## src/rtl/uart_frame_pkg.sv

```systemverilog
// Shared constants for the UART byte framer: FSM state codes,
// error codes, default sync bytes and the length-legality helper.
package uart_frame_pkg;

    localparam logic [2:0] ST_HUNT0   = 3'd0;
    localparam logic [2:0] ST_HUNT1   = 3'd1;
    localparam logic [2:0] ST_LEN     = 3'd2;
    localparam logic [2:0] ST_PAYLOAD = 3'd3;
    localparam logic [2:0] ST_CSUM    = 3'd4;

    localparam logic [1:0] ERR_NONE    = 2'd0;
    localparam logic [1:0] ERR_LEN     = 2'd1;
    localparam logic [1:0] ERR_CSUM    = 2'd2;
    localparam logic [1:0] ERR_TIMEOUT = 2'd3;

    localparam logic [7:0]  SYNC0_DEF   = 8'h55;
    localparam logic [7:0]  SYNC1_DEF   = 8'hAA;
    localparam logic [7:0]  MAX_LEN_DEF = 8'd64;
    localparam logic [15:0] TIMEOUT_DEF = 16'd5000;

    function automatic logic len_bad(
        input logic [7:0] len,
        input logic [7:0] max_len
    );
        return (len == 8'd0) || (len > max_len);
    endfunction

endpackage

```

## src/rtl/uart_rx_idle_timer.sv

```systemverilog
// Idle-gap counter: counts enabled cycles without a clear and pulses
// tc on the cycle the gap reaches TERMINAL, then restarts from zero.
module uart_rx_idle_timer #(
    parameter logic [15:0] TERMINAL = 16'd5000
) (
    input  logic clk,
    input  logic rst,
    input  logic en,
    input  logic clr,
    output logic tc
);

    logic [15:0] count;

    // A clear on the terminal cycle suppresses the pulse.
    assign tc = en && !clr && (count == TERMINAL - 16'd1);

    always_ff @(posedge clk or posedge rst) begin
        if (rst) begin
            count <= 16'd0;
        end else if (!en || clr || tc) begin
            count <= 16'd0;
        end else begin
            count <= count + 16'd1;
        end
    end

endmodule

```

## src/rtl/uart_rx_frame.sv

```systemverilog
// Framer behind a UART receiver: sync hunt, length, payload, checksum.
// Define UART_RX_FRAME_TIMEOUT_EN to abort frames after an idle gap.
module uart_rx_frame
    import uart_frame_pkg::*;
#(
    parameter logic [7:0]  SYNC0       = SYNC0_DEF,
    parameter logic [7:0]  SYNC1       = SYNC1_DEF,
    parameter logic [7:0]  MAX_LEN     = MAX_LEN_DEF,
    parameter logic [15:0] TIMEOUT_CYC = TIMEOUT_DEF
) (
    input  logic       clk,
    input  logic       rst,
    input  logic       i_RX_en,
    input  logic [7:0] i_RX_word,
    output logic       o_data_valid,
    output logic [7:0] o_data,
    output logic       o_data_last,
    output logic       o_frame_ok,
    output logic       o_frame_err,
    output logic [1:0] o_err_code
);

    logic [2:0] state;
    logic [7:0] cnt;
    logic [7:0] sum;
    logic       timeout;

`ifdef UART_RX_FRAME_TIMEOUT_EN
    uart_rx_idle_timer #(
        .TERMINAL(TIMEOUT_CYC)
    ) u_idle (
        .clk(clk),
        .rst(rst),
        .en (state != ST_HUNT0),
        .clr(i_RX_en),
        .tc (timeout)
    );
`else
    logic unused_timeout;
    assign unused_timeout = ^TIMEOUT_CYC;
    assign timeout = 1'b0;
`endif

    always_ff @(posedge clk or posedge rst) begin
        if (rst) begin
            state        <= ST_HUNT0;
            cnt          <= 8'd0;
            sum          <= 8'd0;
            o_data_valid <= 1'b0;
            o_data       <= 8'd0;
            o_data_last  <= 1'b0;
            o_frame_ok   <= 1'b0;
            o_frame_err  <= 1'b0;
            o_err_code   <= ERR_NONE;
        end else begin
            o_data_valid <= 1'b0;
            o_data_last  <= 1'b0;
            o_frame_ok   <= 1'b0;
            o_frame_err  <= 1'b0;
            o_err_code   <= ERR_NONE;
            // A byte always wins over a coincident idle expiry.
            if (i_RX_en) begin
                unique case (state)
                    ST_HUNT0: begin
                        if (i_RX_word == SYNC0)
                            state <= ST_HUNT1;
                    end
                    ST_HUNT1: begin
                        if (i_RX_word == SYNC1)
                            state <= ST_LEN;
                        else if (i_RX_word != SYNC0)
                            state <= ST_HUNT0;
                    end
                    ST_LEN: begin
                        if (len_bad(i_RX_word, MAX_LEN)) begin
                            o_frame_err <= 1'b1;
                            o_err_code  <= ERR_LEN;
                            state       <= ST_HUNT0;
                        end else begin
                            cnt   <= i_RX_word;
                            sum   <= i_RX_word;
                            state <= ST_PAYLOAD;
                        end
                    end
                    ST_PAYLOAD: begin
                        o_data_valid <= 1'b1;
                        o_data       <= i_RX_word;
                        sum          <= sum + i_RX_word;
                        cnt          <= cnt - 8'd1;
                        if (cnt == 8'd1) begin
                            o_data_last <= 1'b1;
                            state       <= ST_CSUM;
                        end
                    end
                    ST_CSUM: begin
                        if (i_RX_word == sum) begin
                            o_frame_ok <= 1'b1;
                        end else begin
                            o_frame_err <= 1'b1;
                            o_err_code  <= ERR_CSUM;
                        end
                        state <= ST_HUNT0;
                    end
                    default: state <= ST_HUNT0;
                endcase
            end else if (timeout) begin
                o_frame_err <= 1'b1;
                o_err_code  <= ERR_TIMEOUT;
                state       <= ST_HUNT0;
            end
        end
    end

endmodule
```

## config.mk

```make
export PLATFORM = ihp-sg13g2
export DESIGN_NAME = uart_rx_frame
export DESIGN_NICKNAME = d
export VERILOG_FILES = /design/src/rtl/uart_frame_pkg.sv /design/src/rtl/uart_rx_idle_timer.sv /design/src/rtl/uart_rx_frame.sv
export SDC_FILE = /design/constraint.sdc
export NUM_CORES = 1
export LEC_CHECK = 0
export BUFFER_PORTS_ARGS = -buffer_cell sg13g2_buf_4
export CAP_MARGIN = 20
export CELL_PAD_IN_SITES_DETAIL_PLACEMENT = 0
export CELL_PAD_IN_SITES_GLOBAL_PLACEMENT = 1
export CORE_MARGIN = 17
export CORE_UTILIZATION = 42
export CTS_CLUSTER_SIZE = 6
export DETAILED_ROUTE_END_ITERATION = 16
export HOLD_SLACK_MARGIN = 0.08
export PLACE_DENSITY = 0.84
export SLEW_MARGIN = 5
export SYNTH_ARGS = -nofsm -noshare
export SYNTH_HDL_FRONTEND = slang
export SYNTH_SLANG_ARGS = --single-unit
```

## constraint.sdc

```tcl
create_clock -name clk -period 1.3 [get_ports clk]
set_input_delay 0.26 -clock clk [delete_from_list [all_inputs] [get_ports clk]]
set_output_delay 0.26 -clock clk [all_outputs]
set_load 0.02 [all_outputs]
```

# Yosys cells after proc, flatten, opt, wreduce, memory -nomap -nowiden
# Index checks and enable logic that the tools add are counted.
# word_totals
wordCells	58
mem_count	0
latch_bits	0
rom_bits	0
regBits	33
ram_bits	0
# classes
addsub	2
div	0
n_lt_le_gt_ge	1
mul	0
n_reduce_logical	7
shifts	0
n_mux	26
n_bitwise	0
eq_ne	13
# op_table
cell	n
$pmux 8 s2	2
$mux 3	5
$mux 1	12
$pmux 3 s4	1
$add 8x8->8	1
$eq 8x1->1 const B	1
$eq 8x7->1 const B	1
$eq 8x8->1	1
$eq 8x8->1 const B	1
$gt 8x7->1 const B	1
$logic_not 8->1	1
$mux 8	1
$ne 8x7->1 const B	1
$sub 8x1->8 const B	1
$eq 3x2->1 const B	2
$mux 2	3
$ne 2x2->1 const B	3
$pmux 2 s2	1
$reduce_and 4->1	1
$eq 3x1->1 const B	1
$eq 3x3->1 const B	1
$logic_not 3->1	1
$ne 3x3->1 const B	1
$reduce_and 3->1	1
4 further kinds	4

# Longest topological paths before layout
# Gate-level depths: netlist of run 1.
# logic_depth
depth_word	5
mapped_depth	9
ltp_nobuf	7

# Worst setup path before layout of run 1
# OpenSTA, ideal clock, no wires.
# synth_timing
path_type	input port to flip-flop
from	input i_RX_word[1]
to	register sum[5]
setup_ns	0.123
cell_stages	8
required_time_ns	1.177
path_slack_ns	-0.073
arrival_ns	1.250
n_path_buf	1
cell_sequence	or3_1 -> o21ai_1 -> nand3_1 -> a21o_1 -> buf_4 -> or4_1 -> mux2_1 -> nand4_1
# synth_via
elab_chain_cells	4
word_cells_on_any_way	7
classes_between	add/sub (1); order compare (1); eq/ne (1); mux (1); reduce/logical (3)
# synth_lines
element	line_no	source
start: declaration	uart_rx_frame.sv:14	input logic [7:0] i_RX_word,
$gt 8x7->1 or $logic_not 8->1 (tied branches)	uart_frame_pkg.sv:25	return (len == 8'd0) || (len > max_len);
$logic_or 1x1->1	uart_frame_pkg.sv:25	
$ne 2x2->1 (no source line)	n/a	
$reduce_and 3->1 (no source line)	n/a	
end signal: assignment	uart_rx_frame.sv:81	sum <= i_RX_word;
end signal: assignment	uart_rx_frame.sv:88	sum <= sum + i_RX_word;
end: declaration	uart_rx_frame.sv:25	logic [7:0] sum;
# Several ways; a longest one is shown, not always the timed one.
# A chain may end at the register's enable or synchronous reset.

# Worst setup path after layout of run 1
# layout_timing
from	register sum[2]
to	register sum[7]
# layout_via
elab_chain_cells	2
# layout_lines
element	line_no	source
$add 8x8->8	uart_rx_frame.sv:88	
$pmux 8 s2	uart_rx_frame.sv:63	unique case (state)
# No other way between the ends.

==> results of run 1 <==
[logic make-up after synthesis]
kind of cell | count (synthesis)
XOR/XNOR | 4
multiplexers | 13
AND/OR/NAND/NOR | 108
AO/OA/AOI/OAI | 76
flip-flops | 33
buffers and inverters | 33
[layer usage]
metal	share of wire [%]	global-route usage, %	vias to the layer above	routed length (um)
Metal1	-	-	1181	-
Metal2	54	18.2	1000	4600
Metal3	43	10.8	35	3640
Metal4	2.6	0	0	222
Metal5	0	0	-	0
[flip-flops by register name, indices dropped and copies added (netlist names)]
signal / count
cnt: 8
o_data: 8
sum: 8
state: 3
o_err_code: 2
o_data_last: 1
o_data_valid: 1
o_frame_err: 1
o_frame_ok: 1
[cells in the mapped netlist (all sizes together)]
| library cell | count |
|---|---|
| buf | 16 |
| and4 | 1 |
| xnor2 | 3 |
| nand2 | 17 |
| nand3b | 4 |
| dfrbpq | 33 |
| or4 | 3 |
| and3 | 1 |
| inv | 17 |
| or2 | 6 |
| nor3 | 10 |
| nand3 | 11 |
| or3 | 5 |
| nand2b | 5 |
| xor2 | 1 |
| a21oi | 22 |
| a21o | 6 |
| nor2b | 5 |
| nor2 | 25 |
| a22oi | 11 |
| and2 | 7 |
| nand4 | 7 |
| nor4 | 1 |
| a221oi | 7 |
| mux2 | 13 |
| o21ai | 30 |
[critical path, delay by kind of cell, from the launching register on]
kind | cells | cell delay (ps)
buf+inv | 1 | 120
mux | 1 | 200
flops | 1 | 220
simple gates | 2 | 250
compound gates | 4 | 380
[final cells by class]
type	instances	area, um^2
Multi-Input combinational cell	201	2090
Fill cell	562	4230
Timing Repair Buffer	101	956
Sequential cell	33	1620
Clock inverter	7	38.1
Inverter	17	94.3
Clock buffer	9	131
[worst max-delay path by stage]
| stage | startpoint | endpoint | slack (ps) | depth (start not counted) |
|---|---|---|---|---|
| floorplan | i_RX_word[0] | sum[5] | -50 | 8 |
| global placement | i_RX_word[2] | sum[7] | -140 | 10 |
| detailed placement | i_RX_word[1] | sum[7] | -140 | 10 |
| CTS | sum[0] | sum[7] | 20 | 8 |
| global route | sum[0] | sum[7] | -80 | 9 |
| finish | sum[2] | sum[7] | -0.2 | 8 |
[power by group]
group	switching [W]	total (W)	internal [W]
logic	0.000185	0.000310	0.000125
clock network	0.000275	0.000545	0.000270
registers	0.0000174	0.00142	0.00140
[what timing repair did]
action                                  in CTS  in global routing
gates cloned                                 0                  0
setup buffers                                1                  2
resized for setup                            0                  8
pin swaps                                    1                  5
endpoints found under the setup margin       1                  9
hold endpoints to repair                     0                  0
[per-stage QoR]
stage          util (%)  hold slack [ps]  std cells  power [W]  area, um^2
2_1_floorplan         -              278        267    0.00162        3980
3_3_place_gp       51.4              296        349    0.00173        4710
3_5_place_dp       51.4              304        349    0.00173        4710
4_1_cts            53.4              204        366    0.00227        4890
5_1_grt            53.8              195        368    0.00236        4930
6_report           53.8              216        368    0.00227        4930
==> impl_metrics.csv, run 1 <==
group,metric,value,unit
floorplanning,taps,0,
floorplanning,rows,25,
global_route,overflow,0,
cts,cts_buffer_depth,2,
detailed_routing,first_pass_iters,4,
sta,layout_setup_ws,-0.184,ps
synth,synth-compound-area-share,19.6,%
synth,syn_nets,278,
layout,final_cell_mix,"67 x buf_1, 36 x buf_4, 31 x dfrbpq_1",
cts,root_buffer,"buf_4",
flow_run,drv_cap,0,
status,status,"finished, violations left",
setup_path,worstRegToRegCells,8,
cts,postCtsHoldBufs,0,
cts,clock-sinks,33,
synth,yosysWarnings,1,
worst_hold_path,min_path_type,"primary input to register",
setup_path,slowest_delay,220,ps
cts,cts_buffers,9,
setup_path,cp_slowest_cell,"dfrbpq_1",
detailed_routing,drt-total-wl,8470,um
setup_path,crit_type,"register to register",
power,p_per_area,461,nW/um^2
placement,dpl.hpwl,6560,um
synth,syn_inst,267,
detailed_routing,ant_nets,0,
detailed_routing,drtIter0Drc,152,
sta,slew-limit-headroom,90.1,%
global_route,grt_pass1_vias,2218,
setup_path,cp_cell_sequence,"a22oi_1, o21ai_1, buf_2, a21oi_2, or4_1, a221oi_1, mux2_1, nand4_1",
power,peakVddDrop,2730,uV
sta,setup-violations-final,1,
floorplanning,initial_core_util,43.3,%
sta,timing.final.crit_share,100,%
sta,finClkSkew,12.7,ps
power,p_leak,283,nW
cts,cts_tree,"done",
setup_path,r2r-start,"sum[2]",
global_route,grt_max_degree,9,
synth,synth_comb_area_leader,"simple AND/OR/NAND/NOR gates",
synth,yosysSeqAreaShare,40.7,%
synth,avgSynthCellArea,14.9,um^2
synth,synth_seq_cells,33,
worst_hold_path,min_to,"o_err_code[0]",
layout,syn_to_final_growth,24.2,%
layout,n_antenna_cell,0,
worst_hold_path,min_from,"i_RX_en",
sta,tightest_slew,247,ps
detailed_routing,vias_per_cell,6.02,
cts,clk_latency,240,ps
setup_path,crit_path_end_kind,"register",
layout,layout-drive-gt1-share,16.3,%
detailed_routing,drc,0,
floorplanning,die_area,17200,um^2
sta,drv_fanout,0,
placement,dp_slack,-143,ps
synth,synth_area_leader_cell,"dfrbpq_1",
sta,drv_slew,0,
setup_path,crit_required,1410,ps
sta,hold_viol_final,0,
setup_path,reg2reg_slack,-0.2,ps
synth,synth_top_area_share,40.7,%
synth,synth_xor_area_share,1.46,%
setup_path,crit_path_start_kind,"register",
status,violations,"negative setup slack",
layout,final_nets,374,
floorplanning,coreArea,9160,um^2
floorplanning,die_y,131,um
sta,rsz0062_at_grt,"yes",
sta,setup_tns,-0.184,ps
synth,yosys.area_share.simple,24.9,%
detailed_routing,wl_per_cell,23.0,um
floorplanning,io_pins,25,
global_route,grt_pass1_wl,13500,um
layout,mostFrequentLayoutCell,"buf_1",
placement,io_buffers,24,
global_route,antenna_found_initial,0,
placement,place.gp.congestion,0.468,
cts,clk_pin_slew,50,ps
setup_path,arrival,1410,ps
synth,synth.area.mux_share,6.03,%
synth,synth_area_leaders,"dfrbpq_1 41%, o21ai_1 6.9%, mux2_1 5.0%",
floorplanning,die_w,131,um
cts,cts.htree.levels,3,
synth,synth_cell_types,35,
setup_path,r2r_end,"sum[7]",
detailed_routing,route.vias.total,2216,
setup_path,critPathMaxFanout,4,
synth,synthesis.area,3970,um^2
sta,max_freq,0.769,GHz
sta,fin_crit,1300,ps
worst_hold_path,holdPathStages,2,
global_route,grt_usage,7.02,%
Power figures use the tool's default switching activity.
==> run 2, diff against run 1 <==
--- a/config.mk
+++ b/config.mk
@@ -5,16 +5,16 @@
 export SDC_FILE = /design/constraint.sdc
 export NUM_CORES = 1
 export LEC_CHECK = 0
-export BUFFER_PORTS_ARGS = -buffer_cell sg13g2_buf_4
 export CAP_MARGIN = 20
 export CELL_PAD_IN_SITES_DETAIL_PLACEMENT = 0
 export CELL_PAD_IN_SITES_GLOBAL_PLACEMENT = 1
 export CORE_MARGIN = 17
-export CORE_UTILIZATION = 42
+export CORE_UTILIZATION = 45
 export CTS_CLUSTER_SIZE = 6
 export DETAILED_ROUTE_END_ITERATION = 16
+export DONT_BUFFER_PORTS = 1
 export HOLD_SLACK_MARGIN = 0.08
-export PLACE_DENSITY = 0.84
+export PLACE_DENSITY = 0.85
 export SLEW_MARGIN = 5
 export SYNTH_ARGS = -nofsm -noshare
 export SYNTH_HDL_FRONTEND = slang
==> run 2 against run 1 <==
  * Setup slack lost 14 ps
  * Non-clock buffer count down 44
  * Routed wire length down 2.2%
  * The flow still finishes with violations (negative setup slack)
  * Largest cell class unchanged
  * Highest routed layer is now Metal5
  * Fmax down 1.0%
==> impl_metrics.csv, run 2 (synthesis results as in run 1) <==
group,metric,value,unit
status,status,"finished, violations left",
status,violations,"negative setup slack",
power,peakVddDrop,3340,uV
global_route,grt_pass1_wl,13200,um
floorplanning,die_w,128,um
global_route,grt_usage,7.26,%
layout,seq_area,1620,um^2
detailed_routing,metal2Wirelength,4080,um
layout,final_nets,330,
setup_path,arrival,1410,ps
setup_path,crit_type,"register to register",
sta,layout_setup_ws,-13.9,ps
cts,clock-sinks,33,
sta,setup_tns,-13.9,ps
sta,drv_slew,0,
placement,io_buffers,0,
setup_path,crit_path_start_kind,"register",
detailed_routing,first_pass_iters,4,
layout,mostFrequentLayoutCell,"buf_1",
setup_path,crit_required,1390,ps
cts,postCtsHoldBufs,0,
detailed_routing,drt-total-wl,8280,um
layout,layout-drive-gt1-share,10.5,%
floorplanning,coreArea,8490,um^2
floorplanning,io_pins,25,
flow_run,drv_cap,0,
detailed_routing,ant_nets,0,
sta,max_freq,0.761,GHz
sta,timing.final.crit_share,101,%
placement,dp_slack,-93.5,ps
sta,finClkSkew,9.38,ps
placement,dpl.hpwl,6180,um
power,p_per_area,502,nW/um^2
floorplanning,initial_core_util,46.8,%
sta,tightest_slew,249,ps
cts,cts_tree,"done",
worst_hold_path,min_from,"i_RX_word[2]",
worst_hold_path,min_path_type,"primary input to register",
cts,root_buffer,"buf_4",
setup_path,cp_cell_sequence,"nand2_2, o21ai_1, buf_2, a21oi_2, buf_1, nor2_1, nor3_1, a21o_1, a221oi_1",
floorplanning,rows,24,
cts,cts_buffers,9,
sta,slew-limit-headroom,90.1,%
sta,fin_crit,1310,ps
sta,rsz0062_at_grt,"yes",
power,p_leak,271,nW
detailed_routing,vias_per_cell,6.61,
sta,setup-violations-final,1,
cts,clk_pin_slew,50,ps
detailed_routing,dr_wl_metal4,360,um
floorplanning,taps,0,
global_route,antenna_found_initial,0,
detailed_routing,drc,0,
global_route,grt_max_degree,14,
layout,syn_to_final_growth,11.4,%
setup_path,timing.critical_path.from,"sum[0]",
global_route,grt_pass1_vias,2138,
layout,multiInputGateArea,2090,um^2
layout,reg.largest.list,"cnt: 8 flops, o_data: 8 flops, sum: 8 flops",
worst_hold_path,holdPathStages,1,
layout,n_antenna_cell,0,
cts,clk_latency,230,ps
cts,cts_buffer_depth,2,
detailed_routing,drtIter0Drc,119,
setup_path,critPathMaxFanout,4,
setup_path,worstRegToRegCells,9,
floorplanning,die_y,128,um
floorplanning,die_area,16400,um^2
layout,final_cell_mix,"48 x buf_1, 30 x o21ai_1, 29 x dfrbpq_1",
setup_path,r2r-start,"sum[0]",
placement,place.gp.congestion,0.460,
sta,hold_viol_final,0,
layout,fillers,499,
setup_path,crit_path_end_kind,"register",
cts,cts.htree.levels,3,
sta,drv_fanout,0,
detailed_routing,route.vias.total,2143,
detailed_routing,metal3_wirelength,3830,um
setup_path,cp_slowest_cell,"dfrbpq_2",
setup_path,slowest_delay,200,ps
sta,holdWs,129,ps
detailed_routing,wl_per_cell,25.5,um
global_route,overflow,0,
==> run 2: cell count changes in the layout (fill, tap and decap cells not counted), moves of 2 or more <==
cell,change
buf_4,-26
nor2_2,-2
dfrbpq_1,-2
nor2_1,+2
buf_1,-19
dfrbpq_2,+2
==> run 2: final cells by class <==
cell class                 instances  area share [%]
clock buffer                       9            2.95
clock inverter                     7           0.861
inverter                          17            2.13
multi-input combinational        201            47.2
sequential                        33            36.7
timing repair buffer              57            10.2
==> run 2: worst max-delay path, delay by kind of cell (launching register included) <==
kind            cells  cell delay (ps)
compound gates      4              430
simple gates        3              310
buf+inv             2              250
flops               1              200
==> run 2: per-layer routing <==
layer / share of wire (%) / up-vias / global-route usage (%)
Metal5: 0.036 / - / 0
Metal2: 49 / 970 / 17.4
Metal1: - / 1085 / -
Metal4: 4.3 / 2 / 0.435
Metal3: 46 / 86 / 11.9
==> run 2: metrics by stage <==
step	area, um^2	utilization, %	std cells	total power (W)
final	4420	52.1	324	0.00222
after global routing	4420	52.1	324	0.00231
after CTS	4360	51.4	320	0.00221
after detailed placement	4180	49.2	302	0.00168
after global placement	4180	49.2	302	0.00168
after floorplan	3980	-	267	0.00162
==> run 2: power breakdown <==
part	internal, W	switching, W	total, W
registers	0.00140	0.0000221	0.00142
clock network	0.000270	0.000269	0.000539
logic	0.000102	0.000158	0.000260
==> run 2: final timing paths <==
kind / slack (ps) / to
hold / removal: 130 / sum[2]
setup / recovery: -10 / sum[4]
hold reg to reg: 320 / cnt[6]
min in group asynchronous: 300 / o_err_code[0]
max in group asynchronous: 690 / o_data[0]
setup reg to reg: -10 / sum[4]
==> run 2: timing repair <==
action                     CTS  global route
setup buffers                2             4
resized for setup            0             6
gates cloned                 0             0
setup endpoints to repair    4             9
pin swaps                    1            10
